`src/rtl/regfile_dump_reader.sv`:
```
// Debug reader that walks register-file indices FIRST_REG..LAST_REG and streams each
// register as a 5-byte frame {index, data[31:24], data[23:16], data[15:8], data[7:0]}.
module regfile_dump_reader #(
    parameter int unsigned FIRST_REG = 0,
    parameter int unsigned LAST_REG  = 31
) (
    input  logic        clk,
    input  logic        rst,
    input  logic        start,
    output logic        busy,
    output logic        done,
    output logic        rf_rd_en,
    output logic [4:0]  rf_rd_addr,
    input  logic [31:0] rf_rd_data,
    output logic        out_valid,
    input  logic        out_ready,
    output logic [7:0]  out_byte
);

    localparam logic [4:0] FIRST_IDX = 5'(FIRST_REG);
    localparam logic [4:0] LAST_IDX  = 5'(LAST_REG);
    localparam logic [2:0] LAST_BYTE = 3'd4;

    typedef enum logic [2:0] {
        S_IDLE    = 3'd0,
        S_ISSUE   = 3'd1,
        S_CAPTURE = 3'd2,
        S_SEND    = 3'd3,
        S_NEXT    = 3'd4,
        S_FIN     = 3'd5
    } state_t;

    state_t      state_q, state_d;
    logic [4:0]  idx_q, idx_d;
    logic [2:0]  cnt_q, cnt_d;
    logic [31:0] shift_q, shift_d;
    logic [7:0]  byte_q, byte_d;

    always_ff @(posedge clk) begin
        if (rst) begin
            state_q <= S_IDLE;
            idx_q   <= FIRST_IDX;
            cnt_q   <= '0;
            shift_q <= '0;
            byte_q  <= '0;
        end else begin
            state_q <= state_d;
            idx_q   <= idx_d;
            cnt_q   <= cnt_d;
            shift_q <= shift_d;
            byte_q  <= byte_d;
        end
    end

    always_comb begin
        state_d   = state_q;
        idx_d     = idx_q;
        cnt_d     = cnt_q;
        shift_d   = shift_q;
        byte_d    = byte_q;
        busy      = 1'b0;
        done      = 1'b0;
        rf_rd_en  = 1'b0;
        out_valid = 1'b0;

        unique case (state_q)
            S_IDLE: begin
                if (start) begin
                    idx_d   = FIRST_IDX;
                    state_d = S_ISSUE;
                end
            end
            S_ISSUE: begin
                busy     = 1'b1;
                rf_rd_en = 1'b1;
                state_d  = S_CAPTURE;
            end
            S_CAPTURE: begin
                busy    = 1'b1;
                shift_d = rf_rd_data;
                byte_d  = {3'b000, idx_q};
                cnt_d   = '0;
                state_d = S_SEND;
            end
            S_SEND: begin
                busy      = 1'b1;
                out_valid = 1'b1;
                // The shift register always holds the next data byte in its top lane,
                // so the following byte is ready on the cycle after each acceptance.
                if (out_ready) begin
                    if (cnt_q == LAST_BYTE) begin
                        state_d = S_NEXT;
                    end else begin
                        cnt_d   = cnt_q + 3'd1;
                        byte_d  = shift_q[31:24];
                        shift_d = {shift_q[23:0], 8'h00};
                    end
                end
            end
            S_NEXT: begin
                busy = 1'b1;
                if (idx_q == LAST_IDX) begin
                    state_d = S_FIN;
                end else begin
                    idx_d   = idx_q + 5'd1;
                    state_d = S_ISSUE;
                end
            end
            S_FIN: begin
                busy    = 1'b1;
                done    = 1'b1;
                idx_d   = FIRST_IDX;
                state_d = S_IDLE;
            end
            default: begin
                state_d = S_IDLE;
            end
        endcase
    end

    assign rf_rd_addr = idx_q;
    assign out_byte   = byte_q;

endmodule

```
`config.mk`:
```
export PLATFORM = asap7
export DESIGN_NAME = regfile_dump_reader
export DESIGN_NICKNAME = d
export VERILOG_FILES = /design/src/rtl/regfile_dump_reader.sv
export SDC_FILE = /design/constraint.sdc
export NUM_CORES = 1
export LEC_CHECK = 0
export ABC_AREA = 1
export BUFFER_PORTS_ARGS = -buffer_cell BUFx4_ASAP7_75t_R
export CAP_MARGIN = 20
export CORE_MARGIN = 1.2
export CORE_UTILIZATION = 35
export CORNER = TC
export DETAILED_ROUTE_END_ITERATION = 6
export SYNTH_ARGS = -nofsm -noshare
export SYNTH_HDL_FRONTEND = slang
export SYNTH_SLANG_ARGS = --single-unit
```
`constraint.sdc`:
```
# times in ps, capacitances in fF
create_clock -name clk -period 280 [get_ports clk]
set_input_delay 14 -clock clk [delete_from_list [all_inputs] [get_ports clk]]
set_output_delay 14 -clock clk [all_outputs]
set_load 10 [all_outputs]
```
==> results of run 1 <==
[critical path: cells and delay by family (launching register included)]
| kind | cells | cell delay (ps) |
|---|---|---|
| simple gates | 2 | 50 |
| flops | 1 | 61 |
| buf+inv | 3 | 81 |
[how the worst max path moves through the flow]
stage | startpoint | to | slack, ps | cells past startpoint
5_1_grt | state_q[1] | out_valid | -2 | 5
2_1_floorplan | state_q[2] | out_byte[7] | 20 | 8
3_5_place_dp | state_q[2] | state_q[2] | 14 | 8
4_1_cts | state_q[1] | out_valid | 0.6 | 5
6_report | state_q[1] | out_valid | 10 | 5
3_3_place_gp | state_q[2] | state_q[2] | 18 | 8
[kinds of logic (layout without fill, tap and decap cells)]
group	Yosys count	after routing	synth area share, %
buf+inv	83	151	10.6
simple gates	218	218	41.6
flops	51	51	31.6
xor+xnor	3	3	1.02
compound gates	62	62	15.1
[timing repair]
action	CTS	global route
resized for setup	3	0
setup buffers	1	2
hold buffers	11	0
gates cloned	1	0
endpoints found under the hold margin	12	0
endpoints found under the setup margin	1	1
[cell type report]
| cell class | count | area share (%) |
|---|---|---|
| multi-input cells | 283 | 48.3 |
| flip-flops and latches | 51 | 26.4 |
| repair buffers | 83 | 14.9 |
| inverters | 61 | 4.84 |
| well taps | 84 | 4.35 |
| clock buffers | 6 | 1.04 |
| clock inverters | 1 | 0.130 |
[placed cells by master (no fill, tap or decap), drive strengths merged]
cell type	netlist	layout
NAND3	3	3
BUF	22	89
NAND2	118	118
OAI21	40	40
NOR2	81	81
XOR2	3	3
DFFHQN	51	51
INV	61	62
AND2	5	5
AO21	4	4
AOI21	18	18
OR3	8	8
AND3	3	3
[sequential cells by signal, indices dropped and copies added (netlist names)]
| signal | flops |
|---|---|
| shift_q | 32 |
| out_byte | 8 |
| rf_rd_addr | 5 |
| cnt_q | 3 |
| state_q | 3 |
[routing by layer]
layer	routed length, um	part of all wire [%]	global-route usage [%]
M4	44	5.4	1.62
M3	374	46	10.4
M7	0	0	0
M6	0	0	0
M2	349	43	12.1
M5	47	5.8	2.26
[power breakdown]
part	internal, mW	switching [mW]	total (mW)
clock network	0.0377	0.0661	0.104
registers	0.307	0.0185	0.325
logic	0.168	0.310	0.478
[stage by stage]
stage	cell area [um^2]	instances
final	56.3	569
after global routing	56.3	569
after CTS	56.1	567
after detailed placement	54.4	547
after global placement	54.4	547
after floorplan	47.0	417
==> metrics.cfg, run 1 <==
[run_status]
status = completed

[hold_path]
min_path_cells = 5
hp-class = input pin to flop
min_to = shift_q[22]
hp-start = rf_rd_data[22]

[clock_tree]
htree_levels = 2
clock-sinks = 51
cts_made_buffers = 5
cts_buffer_depth = 2
clockRootBuffer = BUFx4
clk_pin_slew_ps = 28
cts_tree = done
clk_latency_ps = 58

[final_layout]
insertedDiodeCount = 0
drive_above_1_share_pct = 22.1
fin_util_pct = 43.2
fin_nets = 521
multi_input_area_um2 = 27.2
seq_area_um2 = 14.9
fillers = 710
area_growth_pct = 19.7

[drt]
viasPerCell = 5.38
drc_errors = 0
post_drt_wl_per_cell_um = 1.43
via_count = 3061
wl_um = 815
drt_iter0_markers = 36
first_pass_iters = 3
ant_nets = 0

[grt]
grt_pass1_vias = 3035
gr-total-overflow = 0
grt_pass1_wl_um = 1380
grt_max_degree = 22
grt.total_usage_pct = 5.41

[placed_design]
port_buffers = 52
gp_congestion = 0.512
hpwl_um = 625
pre_cts_slack_ps = 13.8

[floorplanning]
core_um2 = 130
dieArea_um2 = 196
die_y_um = 14.0
start_util_pct = 36.1
die_w_um = 14.0
io_pins = 53
rows = 42

[critical_path]
worstSetupPathType = flop to output pin
r2r_cells = 9
r2r_slack_ps = 15
cp.required_ps = 266
slowest_stage = DFFHQNx1
path_cells = INVx2 > NAND2x1 > NOR2x1 > BUFx10 > BUFx4f
reg2reg_to = state_q[2]
max_stage_delay_ps = 61
crit_path_max_fanout = 16
start_kind = flop
r2r-start = state_q[2]
cp.arrival_ps = 256
end_kind = output pin

[timing]
max-slew-margin-rel_pct = 74.8
whs_ps = 1.03
tightest_slew_ps = 80.5
rsz0062_at_grt = true
fmaxAchievable_mhz = 3710
setup_slack_ps = 10.5
hold_viol = 0
setup_tns_ps = 0
setup_viol = 0
final.min_clock_period_ps = 270
final.period_utilization_pct = 96.3
slew_viol_final = 0
clock_skew_ps = 3.39

[synthesis]
ys_seq_area_share_pct = 31.6
postSynthAreaPerCell_um2 = 0.113
post_synth_instance_area_um2 = 47.0
syn_nets = 453
yosysMostFrequentCell = NAND2x1
ys_ff_latch = 51
synth_top_area_share_pct = 31.6
ys_top_cells_by_area = DFFHQNx1, NAND2x1, NOR2x1
synth_flop_cell = DFFHQNx1
ys_warn_count = 1
syn_inst = 417
async_reset_ff_share_pct = 0
synthTopCellsByCount = NAND2x1, NOR2x1, INVx1
synth_top_cell_by_area = DFFHQNx1
synth_cell_types = 18

[pwr]
finalPower_mw = 0.907
leakage_nw = 47.2
peakVddDrop_mv = 3.99
power.density_nw_per_um2 = 16100

[job]
cap_violations = 0

Power figures use the tool's default switching activity.
==> run 2, diff against run 1 <==
==> constraint.sdc (replaced) <==
# times in ps, capacitances in fF
create_clock -name clk -period 350 [get_ports clk]
set_input_delay 17.5 -clock clk [delete_from_list [all_inputs] [get_ports clk]]
set_output_delay 17.5 -clock clk [all_outputs]
set_load 10 [all_outputs]
==> run 2 against run 1 <==
Net effect: clock skew is 0.81 ps higher; design area is 0.57% lower; sequential share of layout area is 0.18 points higher; wire length is 1.1% lower; clock-buffer cell count is 2 higher; setup slack worse by 4.5 ps; power is 14% lower; critical endpoint unchanged; largest cell class unchanged.
==> metrics.cfg, run 2 (synthesis gave the netlist of run 1 again) <==
[clock_tree]
clockRootBuffer = BUFx4
clk_latency_ps = 60
cts_tree = done
clock-sinks = 51
clk_pin_slew_ps = 30
cts_buffer_depth = 2
cts_made_buffers = 5
htree_levels = 2

[critical_path]
path_cells = INVx2 > NAND2x1 > NOR2x1 > BUFx5 > BUFx4
end_kind = output pin
crit_path_max_fanout = 31
reg2reg_to = shift_q[12]
start_kind = flop
cp.arrival_ps = 327
worstSetupPathType = flop to output pin
cp.required_ps = 333
crit_family = buffers and inverters
path_buf_inv = 3
r2r_slack_ps = 51
r2r_cells = 8
r2r-start = state_q[1]
slowest_stage = DFFHQNx2
max_stage_delay_ps = 84

[pwr]
clkPwrFrac_pct = 19.7
peakVddDrop_mv = 3.46
seq_power_share_pct = 33.6
power_switching_share_pct = 40.8
intPower_mw = 0.464
finalPower_mw = 0.783
power.density_nw_per_um2 = 14000
combPwrFrac_pct = 46.7
leakage_nw = 46.6
switchingPower_mw = 0.320

[placed_design]
gp_congestion = 0.530
placed_area_um2 = 53.6
pre_cts_slack_ps = 45.5
port_buffers = 52
dp_cells = 540
hpwl_um = 599

[floorplanning]
die_w_um = 14.0
core_um2 = 130
rows = 42
io_pins = 53
die_y_um = 14.0
start_util_pct = 36.1
dieArea_um2 = 196

[timing]
hold_viol = 0
max-slew-margin-rel_pct = 73.8
setup_tns_ps = 0
final.period_utilization_pct = 98.3
slew_viol_final = 0
clock_skew_ps = 4.20
fmaxAchievable_mhz = 2910
rsz0062_at_grt = false
tightest_slew_ps = 83.9
setup_viol = 0
setup_slack_ps = 5.97
final.min_clock_period_ps = 344

[final_layout]
fin_nets = 509
final_cell_mix = NAND2x1, NOR2x1, INVx1, BUFx4, DFFHQNx1
post-route-cell-area_um2 = 56.0
area_growth_pct = 19.0
multi_input_area_um2 = 27.2
drive_above_1_share_pct = 20.5
insertedDiodeCount = 0
largest_reg_flops = 32
fillers = 714
largest_register = shift_q
final_common_cell = NAND2x1
seq_area_um2 = 14.9
instances_no_fill = 558

[drt]
drc_errors = 0
viasPerCell = 5.41
first_pass_iters = 2
route.m3.wl_um = 385
ant_nets = 0
route.m4.wl_um = 43
drt_iter0_markers = 21
post_drt_wl_per_cell_um = 1.44
wl_um = 806
via_count = 3017
drt-m2-wl_um = 336

[grt]
grt.total_usage_pct = 5.26
grt_pass1_vias = 2988
grt_pass1_wl_um = 1340
grt_max_degree = 33
gr-total-overflow = 0

[hold_path]
min_to = shift_q[22]
hp-class = input pin to flop
min_path_cells = 5
hp-start = rf_rd_data[22]

[run_status]
status = completed

[job]
cap_violations = 0

run 2: changes by cell type in the layout (fill, tap and decap cells not counted), sizes merged:
cell	before	now
INV	62	61
BUF	89	79
run 2: metal layers:
metal	track usage, %	share of wire, %	vias to the layer above
M2	11.5	42	1532
M7	0	0	-
M4	1.72	5.3	36
M5	2.07	5.0	0
M3	10.4	48	94
M6	0	0	0
M1	-	-	1355
run 2: worst max path at each step:
stage	startpoint	endpoint	slack, ps	cells after the start
3_5_place_dp	state_q[1]	out_byte[3]	46	8
2_1_floorplan	state_q[2]	out_byte[7]	90	8
5_1_grt	state_q[1]	out_valid	2	5
4_1_cts	state_q[1]	out_valid	6	5
3_3_place_gp	state_q[1]	shift_q[12]	49	8
6_report	state_q[1]	out_valid	6	5
run 2: power groups by stage:
stage,Sequential (mW),Combinational [mW],Clock (mW)
2_1_floorplan,0.267,0.329,0
4_1_cts,0.264,0.370,0.157
3_5_place_dp,0.272,0.366,0
5_1_grt,0.265,0.385,0.161
3_3_place_gp,0.272,0.366,0
6_report,0.263,0.366,0.154
run 2: repair_timing:
item	CTS	global route
hold buffers	10	0
setup endpoints to repair	1	1
resized for setup	3	1
endpoints found under the hold margin	14	0
gates cloned	0	0
setup buffers	0	0
run 2: final cells by class:
cell class / instances / area share [%]
Sequential cell: 51 / 26.6
Inverter: 61 / 4.87
Timing Repair Buffer: 71 / 12.8
Tap cell: 84 / 4.38
Multi-Input combinational cell: 283 / 48.6
Clock buffer: 8 / 2.84
run 2: per-stage QoR:
step,hold slack (ps),utilization [%]
6_report,3.27,42.9
5_1_grt,2.16,42.9
4_1_cts,2.04,42.9
3_5_place_dp,58.3,41.1
3_3_place_gp,57.6,41.1
2_1_floorplan,36.3,-
run 2: worst reg2reg max path: stages (launching register included):
cell and delay (ps):
DFFHQNx2 84, INVx2 21, NAND2x1 23, NOR2x1 21
NAND2x1 20, NAND2x2 42, BUFx3 44, OAI21x1 17
NOR2x1 13
==> run 3, diff against run 2 <==
--- a/config.mk
+++ b/config.mk
@@ -5,7 +5,6 @@
 export SDC_FILE = /design/constraint.sdc
 export NUM_CORES = 1
 export LEC_CHECK = 0
-export ABC_AREA = 1
 export BUFFER_PORTS_ARGS = -buffer_cell BUFx4_ASAP7_75t_R
 export CAP_MARGIN = 20
 export CORE_MARGIN = 1.2
==> constraint.sdc (replaced) <==
# times in ps, capacitances in fF
create_clock -name clk -period 390 [get_ports clk]
set_input_delay 19.5 -clock clk [delete_from_list [all_inputs] [get_ports clk]]
set_output_delay 19.5 -clock clk [all_outputs]
set_load 1 [all_outputs]
==> run 3 against run 2 <==
Net effect: clock power shrank 42%; clock-buffer cell count shrank 2; worst hold slack lost 0.67 ps; sequential share of layout area grew 4.6 points; sequential power shrank 16%; largest cell class unchanged; combinational power shrank 49%; highest routed layer unchanged; register-to-register slack gained 20 ps.
==> metrics.cfg, run 3 <==
[timing]
slew_viol_final = 0
max-slew-margin-rel_pct = 47.4
setup_tns_ps = 0
tightest_slew_ps = 168
final.period_utilization_pct = 81.6
clock_skew_ps = 3.96
final.min_clock_period_ps = 318
setup_viol = 0
rsz0062_at_grt = false
hold_viol = 0
fmaxAchievable_mhz = 3140

[pwr]
combPwrFrac_pct = 37.3
seq_power_share_pct = 44.6
power.density_nw_per_um2 = 10400
switchingPower_mw = 0.159
peakVddDrop_mv = 3.21
leakage_nw = 44.0
finalPower_mw = 0.497
intPower_mw = 0.337
clkPwrFrac_pct = 18.1
power_switching_share_pct = 32.1

[critical_path]
cp.required_ps = 439
crit_path_max_fanout = 42
r2r-start = state_q[2]
r2r_slack_ps = 72
crit_start = state_q[2]
endpoint = shift_q[4]
reg2reg_to = shift_q[4]
cp.arrival_ps = 367
end_kind = flop
r2r_cells = 4
start_kind = flop
worstSetupPathType = flop to flop

[synthesis]
ys_seq_area_share_pct = 36.5
synth_top_cell_by_area = DFFHQNx1
yosysMostFrequentCell = AO21x1
syn_inst = 347
post_synth_instance_area_um2 = 40.8
ys_warn_count = 1
synth_top_area_share_pct = 36.5
async_reset_ff_share_pct = 0
postSynthAreaPerCell_um2 = 0.118
ys_ff_latch = 51
syn_nets = 383
synth_flop_cell = DFFHQNx1
synthTopCellsByCount = AO21x1, INVx1, DFFHQNx1
ys_top_cells_by_area = DFFHQNx1, AO21x1, OA211x2
synth_cell_types = 25

[clock_tree]
cts_tree = done
clk_latency_ps = 60
clock-sinks = 51
ctsResizeCount = 0
clk_pin_slew_ps = 29
clockRootBuffer = BUFx4
htree_levels = 2
cts_made_buffers = 5
cts_buffer_depth = 2

[final_layout]
largest_reg_flops = 32
area_growth_pct = 17.0
insertedDiodeCount = 0
fin_nets = 426
largest_register = shift_q
post-route-cell-area_um2 = 47.7
fillers = 611
fin_util_pct = 42.2
final_common_cell = AO21x1
final_cell_mix = AO21x1, BUFx4, INVx1, DFFHQNx1, AND3x1
drive_above_1_share_pct = 31.2
instances_no_fill = 469

[floorplanning]
core_um2 = 113
die_w_um = 13.2
rows = 39
dieArea_um2 = 174
die_y_um = 13.2
io_pins = 53
start_util_pct = 36.0

[drt]
drt_iter0_markers = 82
via_count = 2991
post_drt_wl_per_cell_um = 1.76
wl_um = 826
viasPerCell = 6.38
first_pass_iters = 4
ant_nets = 0
drc_errors = 0

[grt]
grt_pass1_vias = 2879
grt.total_usage_pct = 5.76
gr-total-overflow = 0
grt_pass1_wl_um = 1350
grt_max_degree = 43

[placed_design]
dp_cells = 451
hpwl_um = 570
placed_area_um2 = 46.1
gp_congestion = 0.497
port_buffers = 52

[run_status]
status = completed

[hold_path]
hp-class = input pin to flop

[job]
cap_violations = 0

[run 3: cell count changes after synthesis, sizes merged, moves of 4 or more]
cell and change:
OAI21 -38, INV -5, AND2 -4, AO21 +69, BUF +9, OR4 +8
NAND2 -105, OA211 +33, NOR2 -77, AND3 +31, OA21 +5
[run 3: final cells by class]
cell class              count  area, um^2  share of cell area [%]
flip-flops and latches     51        14.9                    31.2
clock buffers               6       0.714                    1.50
well taps                  78        2.27                    4.77
multi-input cells         209        20.7                    43.4
inverters                  56        2.51                    5.26
repair buffers             67        6.47                    13.6
clock inverters             2       0.175                   0.367
[run 3: per-layer routing]
layer | GRT usage, % | vias up | share of wire, % | wire, um
M2 | 13.2 | 1569 | 43 | 357
M7 | 0 | - | 0 | 0
M4 | 1.88 | 29 | 6.3 | 52
M5 | 1.61 | 0 | 2.8 | 23
M1 | - | 1275 | - | -
M6 | 0 | 0 | 0 | 0
M3 | 11.3 | 118 | 48 | 393
[run 3: critical path, stage by stage (launching register included)]
cell      delay [ps]
DFFHQNx1         100
OA211x2          116
AO21x1            46
AOI21x1           12
BUFx2             22
[run 3: worst min-delay path by stage]
stage / startpoint / endpoint / slack, ps / cells past startpoint
CTS: start / state_q[2] / 1 / 3
global placement: rf_rd_data[5] / shift_q[5] / 55 / 3
finish: start / state_q[2] / 3 / 3
global route: start / state_q[2] / 0.5 / 3
floorplan: rf_rd_data[0] / shift_q[0] / 29 / 2
detailed placement: rf_rd_data[7] / shift_q[7] / 55 / 3
[run 3: repair_timing]
action | in CTS | in global routing
hold buffers | 10 | 0
setup buffers | 0 | 0
hold endpoints to repair | 11 | 0
[run 3: through the flow]
step | hold slack [ps] | worst slack (ps)
finish | 2.60 | 71.6
global route | 0.494 | 62.0
CTS | 1.08 | 76.0
detailed placement | 54.9 | 87.5
global placement | 54.8 | 90.8
floorplan | 29.0 | 157
[run 3: power groups by stage]
| stage | clock network (mW) | registers, mW | logic, mW |
|---|---|---|---|
| 3_5_place_dp | 0 | 0.229 | 0.185 |
| 3_3_place_gp | 0 | 0.229 | 0.183 |
| 5_1_grt | 0.0966 | 0.223 | 0.196 |
| 2_1_floorplan | 0 | 0.219 | 0.174 |
| 4_1_cts | 0.0914 | 0.222 | 0.187 |
| 6_report | 0.0897 | 0.222 | 0.185 |
[run 3: logic make-up (layout without fill, tap and decap cells)]
family | count (synthesis) | after routing | share of synthesized area (%)
simple gates | 73 | 73 | 16.3
compound gates | 136 | 136 | 34.4
flops | 51 | 51 | 36.5
buf+inv | 87 | 131 | 12.8
